==> config.mk <==
export PLATFORM = asap7
export DESIGN_NAME = qspi_master_param
export DESIGN_NICKNAME = d
export VERILOG_FILES = /design/src/rtl/qspi_master_param.sv
export SDC_FILE = /design/constraint.sdc
export NUM_CORES = 1
export LEC_CHECK = 0
export ABC_AREA = 1
export BUFFER_PORTS_ARGS = -buffer_cell BUFx2_ASAP7_75t_R
export CORE_MARGIN = 1
export CORE_UTILIZATION = 30
export CORNER = TC
export CTS_BUF_LIST = BUFx8_ASAP7_75t_R BUFx16f_ASAP7_75t_R
export CTS_CLUSTER_SIZE = 12
export DETAILED_ROUTE_END_ITERATION = 6
export GPL_TIMING_DRIVEN = 0
export PLACE_DENSITY = 0.55
export SLEW_MARGIN = 15
export SYNTH_ARGS = -nofsm -noshare
export SYNTH_HDL_FRONTEND = slang
export SYNTH_SLANG_ARGS = --single-unit
export TNS_END_PERCENT = 20
==> constraint.sdc <==
# times in ps, capacitances in fF
create_clock -name clk -period 210 [get_ports clk]
set_input_delay 31.5 -clock clk [delete_from_list [all_inputs] [get_ports clk]]
set_output_delay 31.5 -clock clk [all_outputs]
set_load 10 [all_outputs]
==> src/rtl/qspi_master_param.sv <==
// SPI master with single/dual/quad lanes, divided sclk (CPOL=0, CPHA=0) and
// decoded active-low chip selects; one DATA_W-bit full-duplex transfer per start.
module qspi_master_param #(
  parameter int DATA_W  = 8,
  parameter int CLK_DIV = 2,
  parameter int NUM_CS  = 2
) (
  input  logic                      clk,
  input  logic                      reset,
  input  logic                      start,
  input  logic [1:0]                mode,
  input  logic [$clog2(NUM_CS):0]   cs_sel,
  input  logic [DATA_W-1:0]         tx_data,
  output logic [DATA_W-1:0]         rx_data,
  output logic                      busy,
  output logic                      done,
  output logic                      sclk,
  output logic [NUM_CS-1:0]         cs_n,
  output logic [3:0]                mosi,
  input  logic [3:0]                miso
);

  localparam int SW = $clog2(NUM_CS) + 1;
  localparam int CW = $clog2(CLK_DIV + 1);
  localparam int BW = $clog2(DATA_W + 1);
  localparam logic [CW-1:0] LAST   = CW'(CLK_DIV - 1);
  localparam logic [BW-1:0] ALL_BITS = BW'(DATA_W);

  typedef enum logic [2:0] {IDLE, LOW, HIGH, TRAIL, DONE} state_t;

  state_t              state;
  logic [CW-1:0]       cnt;
  logic [BW-1:0]       bits;
  logic [1:0]          mode_q;
  logic [DATA_W-1:0]   tx_sh;
  logic [DATA_W-1:0]   rx_sh;

  function automatic logic [BW-1:0] lanes(input logic [1:0] m);
    case (m)
      2'd0:    return BW'(1);
      2'd1:    return BW'(2);
      default: return BW'(4);
    endcase
  endfunction

  // Current beat taken from the MSB end; lanes above L stay 0.
  function automatic logic [3:0] lane_out(input logic [DATA_W-1:0] d, input logic [1:0] m);
    logic [3:0] r;
    r = 4'h0;
    case (m)
      2'd0:    r[0]   = d[DATA_W-1];
      2'd1:    r[1:0] = d[DATA_W-1 -: 2];
      default: r      = d[DATA_W-1 -: 4];
    endcase
    return r;
  endfunction

  function automatic logic [DATA_W-1:0] rx_shift(input logic [DATA_W-1:0] r,
                                                 input logic [3:0] mi,
                                                 input logic [1:0] m);
    case (m)
      2'd0:    return (r << 1) | DATA_W'(mi[0]);
      2'd1:    return (r << 2) | DATA_W'(mi[1:0]);
      default: return (r << 4) | DATA_W'(mi);
    endcase
  endfunction

  // An out-of-range select leaves every chip select deasserted.
  function automatic logic [NUM_CS-1:0] cs_decode(input logic [SW-1:0] sel);
    logic [NUM_CS-1:0] r;
    r = '1;
    for (int i = 0; i < NUM_CS; i++)
      if (sel == SW'(i)) r[i] = 1'b0;
    return r;
  endfunction

  always_ff @(posedge clk) begin
    if (reset) begin
      state   <= IDLE;
      cnt     <= '0;
      bits    <= '0;
      mode_q  <= 2'd0;
      tx_sh   <= '0;
      rx_sh   <= '0;
      rx_data <= '0;
      busy    <= 1'b0;
      done    <= 1'b0;
      sclk    <= 1'b0;
      cs_n    <= '1;
      mosi    <= 4'h0;
    end else begin
      case (state)
        IDLE: begin
          done <= 1'b0;
          if (start) begin
            tx_sh  <= tx_data;
            rx_sh  <= '0;
            mode_q <= mode;
            cs_n   <= cs_decode(cs_sel);
            mosi   <= lane_out(tx_data, mode);
            sclk   <= 1'b0;
            busy   <= 1'b1;
            bits   <= '0;
            cnt    <= '0;
            state  <= LOW;
          end
        end
        LOW: begin
          if (cnt == LAST) begin
            cnt   <= '0;
            sclk  <= 1'b1;
            rx_sh <= rx_shift(rx_sh, miso, mode_q);
            tx_sh <= tx_sh << lanes(mode_q);
            bits  <= bits + lanes(mode_q);
            state <= HIGH;
          end else begin
            cnt <= cnt + 1'b1;
          end
        end
        HIGH: begin
          if (cnt == LAST) begin
            cnt  <= '0;
            sclk <= 1'b0;
            if (bits == ALL_BITS) begin
              mosi  <= 4'h0;
              state <= TRAIL;
            end else begin
              mosi  <= lane_out(tx_sh, mode_q);
              state <= LOW;
            end
          end else begin
            cnt <= cnt + 1'b1;
          end
        end
        TRAIL: begin
          if (cnt == LAST) begin
            cnt     <= '0;
            cs_n    <= '1;
            done    <= 1'b1;
            rx_data <= rx_sh;
            state   <= DONE;
          end else begin
            cnt <= cnt + 1'b1;
          end
        end
        DONE: begin
          done  <= 1'b0;
          busy  <= 1'b0;
          state <= IDLE;
        end
        default: state <= IDLE;
      endcase
    end
  end

endmodule

==> results.tsv, run 1 <==
metric	value	unit
Synth Instances	334	
Arr. time, crit path	262	ps
synth cell count leaders	INVx1 (51), NOR2x1 (45), DFFHQNx1 (44)	
initial core utilization	0.3051	
critical path peak fanout	7	
CTS buffer count	5	
crit path time final	224.8	ps
Core Area	129.2	um^2
Area growth, synth to finish	25.22	%
Yosys warnings	1	
first-pass GRT wire length	1.311	mm
clock sink total	44	
Final setup viols	37	
top_reg_cell synth	DFFHQNx1	
CP Launch Type	flip-flop	
Bufs on Longest Clock Path	2	
leading area contributor after synthesis	DFFHQNx1	
post-synthesis compound-gate area fraction	0.3092	
count of different cell masters after synthesis	26	
H-Tree Depth	2	
syn_nets	353	
placed cell areas	44.43	um^2
DP Cell Count	451	
Worst R2R Start	state[0]$_SDFFE_PP0P_	
sequential standard cell area	12.85	um^2
post-DP HPWL	609.8	um
Yosys top cell area share	0.3254	
crit-path max cell delay	54	ps
CP Cell Sequence	BUFx6f > NAND2x2 > NOR2x2 > NAND2x2 > BUFx6f > OA21x2 > OA21x2	
ratio of final minimum period to clock period	1.070	
main combinational cell family by area after synthesis	compound AO/OA/AOI/OAI gates	
final wirelength	828	um
fraction of the mapped netlist area in simple logic gates	0.2615	
Chip Width	13.46	um
Wirelength per Cell	1.711	um
Pre-antenna DRT Iters	2	
I/O Buffers	33	
worst slew pin tran	69.69	ps
Avg Inst Size Synth	0.1180	um^2
synthesized cell area	39.42	um^2
global placer's final weighted congestion	0.5466	
hold depth	3	
DR iter-0 viols	37	
PwrDens	23890	mW/mm^2
n_diodes	0	
count of non-filler cells in the finished layout	484	
multi-input logic area	23.78	um^2
CTS root buffer	BUFx8	
routed vias/inst	5.926	
status	complete, but fails checks	
Worst EP required	247	ps
Critical Path Sink Type	flip-flop	
max_cap viols	0	
Yosys reg bits	44	
largest net degree at the start of global routing	14	
top-count cell post-synth	INVx1	
Reg clk slew, reported paths	16	ps
adder-cell share of the synthesized area	0	
XOR/XNOR share of the synthesized area	0.008136	
DRC	0	
ranking of synthesized cells by area	DFFHQNx1 (33%), AOI21x1 (13%), NOR2x1 (10%)	
grt total ovfl	0	
fin. max-slew vios	0	
min setup slack post-route	-14.77	ps
Slew HR	0.7822	
RR Endpoint	mode_q[0]$_SDFFE_PP0P_	
TritonCTS clock tree	built	
VDD IR max	5080	uV
NumNets Final	419	
Ports	36	
fmax	4449	MHz
failing checks	setup timing	
Async SR Flop Fraction	0	
Die ar.	181.3	um^2
Clk Latency, worst-skew pair	50	ps
register area share after synthesis	0.3254	
hold wc startpoint	tx_data[1]	
CTS Hold Buffers Added	0	
HP Class	in -> reg	
worst r2r path cells	7	
Hold EP	tx_sh[1]$_SDFFE_PP0P_	
DIE HEIGHT	13.46	um
vias in the first global route	2731	
All-Layer GR Usage	0.05777	
flop2flop setup slack	-15	ps
kind of critical path	reg -> reg	
clock skew	3.409	ps
final design area excluding fillers	49.37	um^2
Fill cells	663	
unrepaired setup endpoints after global routing	yes	
std cell rows	42	
total number of vias	2868	
share of cells above drive strength 1	0.3525	
number of routed nets with antenna violations	0	
LEAKAGE	43.63	nW
Hold Vio Cnt, Final	0	
Max stage delay cell, worst path	DFFHQNx1	
## placed cells by master (no fill, tap or decap), types with 2 or more instances in the layout
cell type / instances
INVx4: 3
INVx1: 47
OR2x2: 5
NOR2x2: 10
AND3x1: 5
AND2x2: 9
INVx3: 3
AO22x1: 2
BUFx6f: 10
BUFx8: 5
OAI21x1: 16
DFFHQNx1: 43
AO21x1: 17
BUFx2: 38
OR3x1: 2
AOI22x1: 6
NAND2x2: 8
AOI21x1: 43
NOR2x1: 38
AOI211x1: 6
BUFx3: 22
INVx2: 5
XOR2x2: 2
NAND2x1: 33
OA21x2: 16
## worst max path at each step
| stage | startpoint | to | slack (ps) | depth (start not counted) |
|---|---|---|---|---|
| floorplan | state[0]$_SDFFE_PP0P_ | mosi[0]$_SDFFE_PP0P_ | -18 | 6 |
| global placement | state[1]$_SDFFE_PP0P_ | tx_sh[6]$_SDFFE_PP0P_ | -39 | 8 |
| detailed placement | state[1]$_SDFFE_PP0P_ | tx_sh[5]$_SDFFE_PP0P_ | -38 | 8 |
| CTS | state[1]$_SDFFE_PP0P_ | tx_sh[3]$_SDFFE_PP0P_ | -14 | 7 |
| global route | state[0]$_SDFFE_PP0P_ | tx_sh[3]$_SDFFE_PP0P_ | -21 | 7 |
| finish | state[0]$_SDFFE_PP0P_ | mode_q[0]$_SDFFE_PP0P_ | -15 | 7 |
## power by group
group | switching (mW) | internal (mW)
sequential | 0.0322 | 0.319
combinational | 0.389 | 0.238
clock | 0.0863 | 0.115
total | 0.507 | 0.672
## repair_timing
item                       in CTS  in global routing
setup buffers                  18                  6
setup endpoints to repair      41                 40
gates cloned                    2                  0
pin swaps                      13                 12
gates resized for setup        24                 12
## per-stage QoR
step                      setup slack, ps    util  power [mW]  hold slack [ps]  TNS [ps]
after floorplan                    -17.58       -      0.7970            39.53    -523.6
after global placement             -38.85  0.3438      0.8675            52.68     -1185
after detailed placement           -37.92  0.3438      0.8696            52.94     -1228
after CTS                          -13.94  0.3750       1.164            7.363    -294.2
after global routing               -20.66  0.3821       1.220            6.307    -522.6
final                              -14.77  0.3821       1.180            7.695    -278.5
## state kept, by name (all words and copies together), names as in the netlist
name / count
bits: 4
busy: 1
cnt: 2
cs_n: 2
done: 1
mode_q: 2
mosi: 4
rx_data: 8
rx_sh: 8
sclk: 1
state: 3
tx_sh: 8
## logic make-up (layout without fill, tap and decap cells)
kind of cell,count (synthesis),count (layout)
simple gates,112,113
compound gates,106,106
buf+inv,70,135
flops,44,44
xor+xnor,2,2
## critical path: cells and delay by family, from the launching register on
kind | cells | cell delay (ps)
AND/OR/NAND/NOR | 3 | 67
buffers and inverters | 2 | 49
flip-flops | 1 | 54
AO/OA/AOI/OAI | 2 | 41
## metal layers
metal,global-route usage,routed length (um),part of all wire
M2,0.1300,344,0.42
M5,0.02019,30,0.036
M7,0,0,0
M6,0,0,0
M4,0.01220,44,0.053
M3,0.1176,409,0.49
## area by class of cell
| type | instances | area share |
|---|---|---|
| Sequential cell | 44 | 0.2602 |
| Multi-Input combinational cell | 221 | 0.4817 |
| Tap cell | 84 | 0.04962 |
| Clock buffer | 6 | 0.02422 |
| Inverter | 57 | 0.05611 |
| Timing Repair Buffer | 58 | 0.09776 |
| Clock inverter | 1 | 0.001181 |
| Buffer | 13 | 0.02924 |
No activity file was read; power rests on OpenSTA's default activity.
==> run 2, diff against run 1 <==
--- a/config.mk
+++ b/config.mk
@@ -10,7 +10,6 @@
 export CORE_MARGIN = 1
 export CORE_UTILIZATION = 30
 export CORNER = TC
-export CTS_BUF_LIST = BUFx8_ASAP7_75t_R BUFx16f_ASAP7_75t_R
 export CTS_CLUSTER_SIZE = 12
 export DETAILED_ROUTE_END_ITERATION = 6
 export GPL_TIMING_DRIVEN = 0
==> results.tsv, run 2 (synthesized netlist as in run 1, its figures left out) <==
metric	value	unit
DP Cell Count	451	
post-place setup slack	-37.92	ps
unrepaired setup endpoints after global routing	yes	
Ports	36	
Core Area	129.2	um^2
min setup slack post-route	-18.48	ps
All-Layer GR Usage	0.05730	
share of cells above drive strength 1	0.3409	
final core utilization	0.3789	
status	complete, but fails checks	
Final setup viols	38	
top flop regs	rx_data: 8 flops, rx_sh: 8 flops, tx_sh: 8 flops	
vias in the first global route	2725	
CTS root buffer	BUFx4	
worst slew pin tran	68.65	ps
placed cell areas	44.43	um^2
Worst Hold Slack	8.200	ps
largest net degree at the start of global routing	14	
routed vias/inst	5.890	
global placer's final weighted congestion	0.5466	
crit-path max cell delay	58	ps
Max stage delay cell, worst path	DFFHQNx1	
clock sink total	44	
worst r2r path cells	7	
Chip Width	13.46	um
CP Cell Sequence	BUFx6f > INVx2 > NOR3x2 > NOR2x2 > BUFx6f > NOR2x1 > OA21x2	
Wirelength per Cell	1.692	um
grt total ovfl	0	
fmax	4377	MHz
CTS buffer count	5	
Critical Path Sink Type	flip-flop	
Bufs on Longest Clock Path	2	
VDD IR max	5449	uV
first-pass GRT wire length	1.305	mm
post-DP HPWL	609.8	um
commonest non-fill, non-tap cell in the layout	INVx1	
Hold Vio Cnt, Final	0	
Slew HR	0.7855	
DRC	0	
final wirelength	817	um
Reg clk slew, reported paths	27	ps
Pre-antenna DRT Iters	2	
Arr. time, crit path	275	ps
CP Launch Type	flip-flop	
critical path peak fanout	7	
Worst EP required	257	ps
kind of critical path	reg -> reg	
hold depth	4	
Worst path most repeated cell	BUFx6f	
max_cap viols	0	
total number of vias	2845	
number of routed nets with antenna violations	0	
count of non-filler cells in the finished layout	483	
n_diodes	0	
crit path time final	228.5	ps
fin. max-slew vios	0	
DIE HEIGHT	13.46	um
final design area excluding fillers	48.96	um^2
Die ar.	181.3	um^2
HP Class	in -> reg	
PwrDens	23850	mW/mm^2
Clk Latency, worst-skew pair	59	ps
ratio of final minimum period to clock period	1.088	
I/O Buffers	33	
TritonCTS clock tree	built	
clock skew	3.920	ps
DR iter-0 viols	38	
Area growth, synth to finish	24.19	%
H-Tree Depth	2	
failing checks	setup timing	
NumNets Final	418	
std cell rows	42	
LEAKAGE	42.80	nW
initial core utilization	0.3051	
commonest cells after routing, fill and taps aside	INVx1 (47), AOI21x1 (43), DFFHQNx1 (43)	
==> run 2: cell types whose count changed in the layout (fill, tap and decap cells not counted), sizes merged <==
cell  change
BUF       -1
INV       -1
NOR2      +1
==> run 2: per-layer routing <==
metal,GRT usage,part of all wire,wire length [um]
M2,0.1278,0.42,345
M3,0.1175,0.49,402
M4,0.01220,0.047,38
M5,0.02019,0.037,30
M6,0,0,0
M7,0,0,0
==> run 2: stage by stage <==
step / power (mW) / setup TNS [ps]
after global placement: 0.8675 / -1185
after floorplan: 0.7970 / -523.6
after detailed placement: 0.8696 / -1228
after global routing: 1.207 / -644.6
final: 1.168 / -384.2
after CTS: 1.155 / -421.4
==> run 2: power by group <==
| part | internal, mW | switching, mW |
|---|---|---|
| clock | 0.110 | 0.0844 |
| sequential | 0.317 | 0.0324 |
| combinational | 0.235 | 0.388 |
| total | 0.663 | 0.505 |
==> run 2: worst paths after layout <==
check | to | slack (ps) | startpoint
min reg2reg | rx_data[5]$_SDFFE_PP0P_ | 52 | rx_data[5]$_SDFFE_PP0P_
max reg2reg | bits[2]$_SDFFE_PP0P_ | -18 | state[2]$_SDFFE_PP0P_
min | tx_sh[3]$_SDFFE_PP0P_ | 8 | tx_data[3]
max | bits[2]$_SDFFE_PP0P_ | -18 | state[2]$_SDFFE_PP0P_
==> run 2: repair_timing <==
item	CTS	global route
pin swaps	13	7
gates resized for setup	29	2
endpoints found under the setup margin	42	41
hold buffers	1	0
gates cloned	2	1
endpoints found under the hold margin	1	0
setup buffers	16	5
==> run 2: area by class of cell <==
cell class	count	area (um^2)
Buffer	13	1.443
Clock buffer	7	1.152
Fill cell	667	80.25
Inverter	57	2.726
Multi-Input combinational cell	222	23.69
Sequential cell	44	12.85
Tap cell	84	2.449
Timing Repair Buffer	56	4.651
==> run 2: worst max-delay path, delay by kind of cell, from the launching register on <==
family	cells	cell delay, ps
flops	1	58
buf+inv	3	70
compound gates	1	23
simple gates	3	62
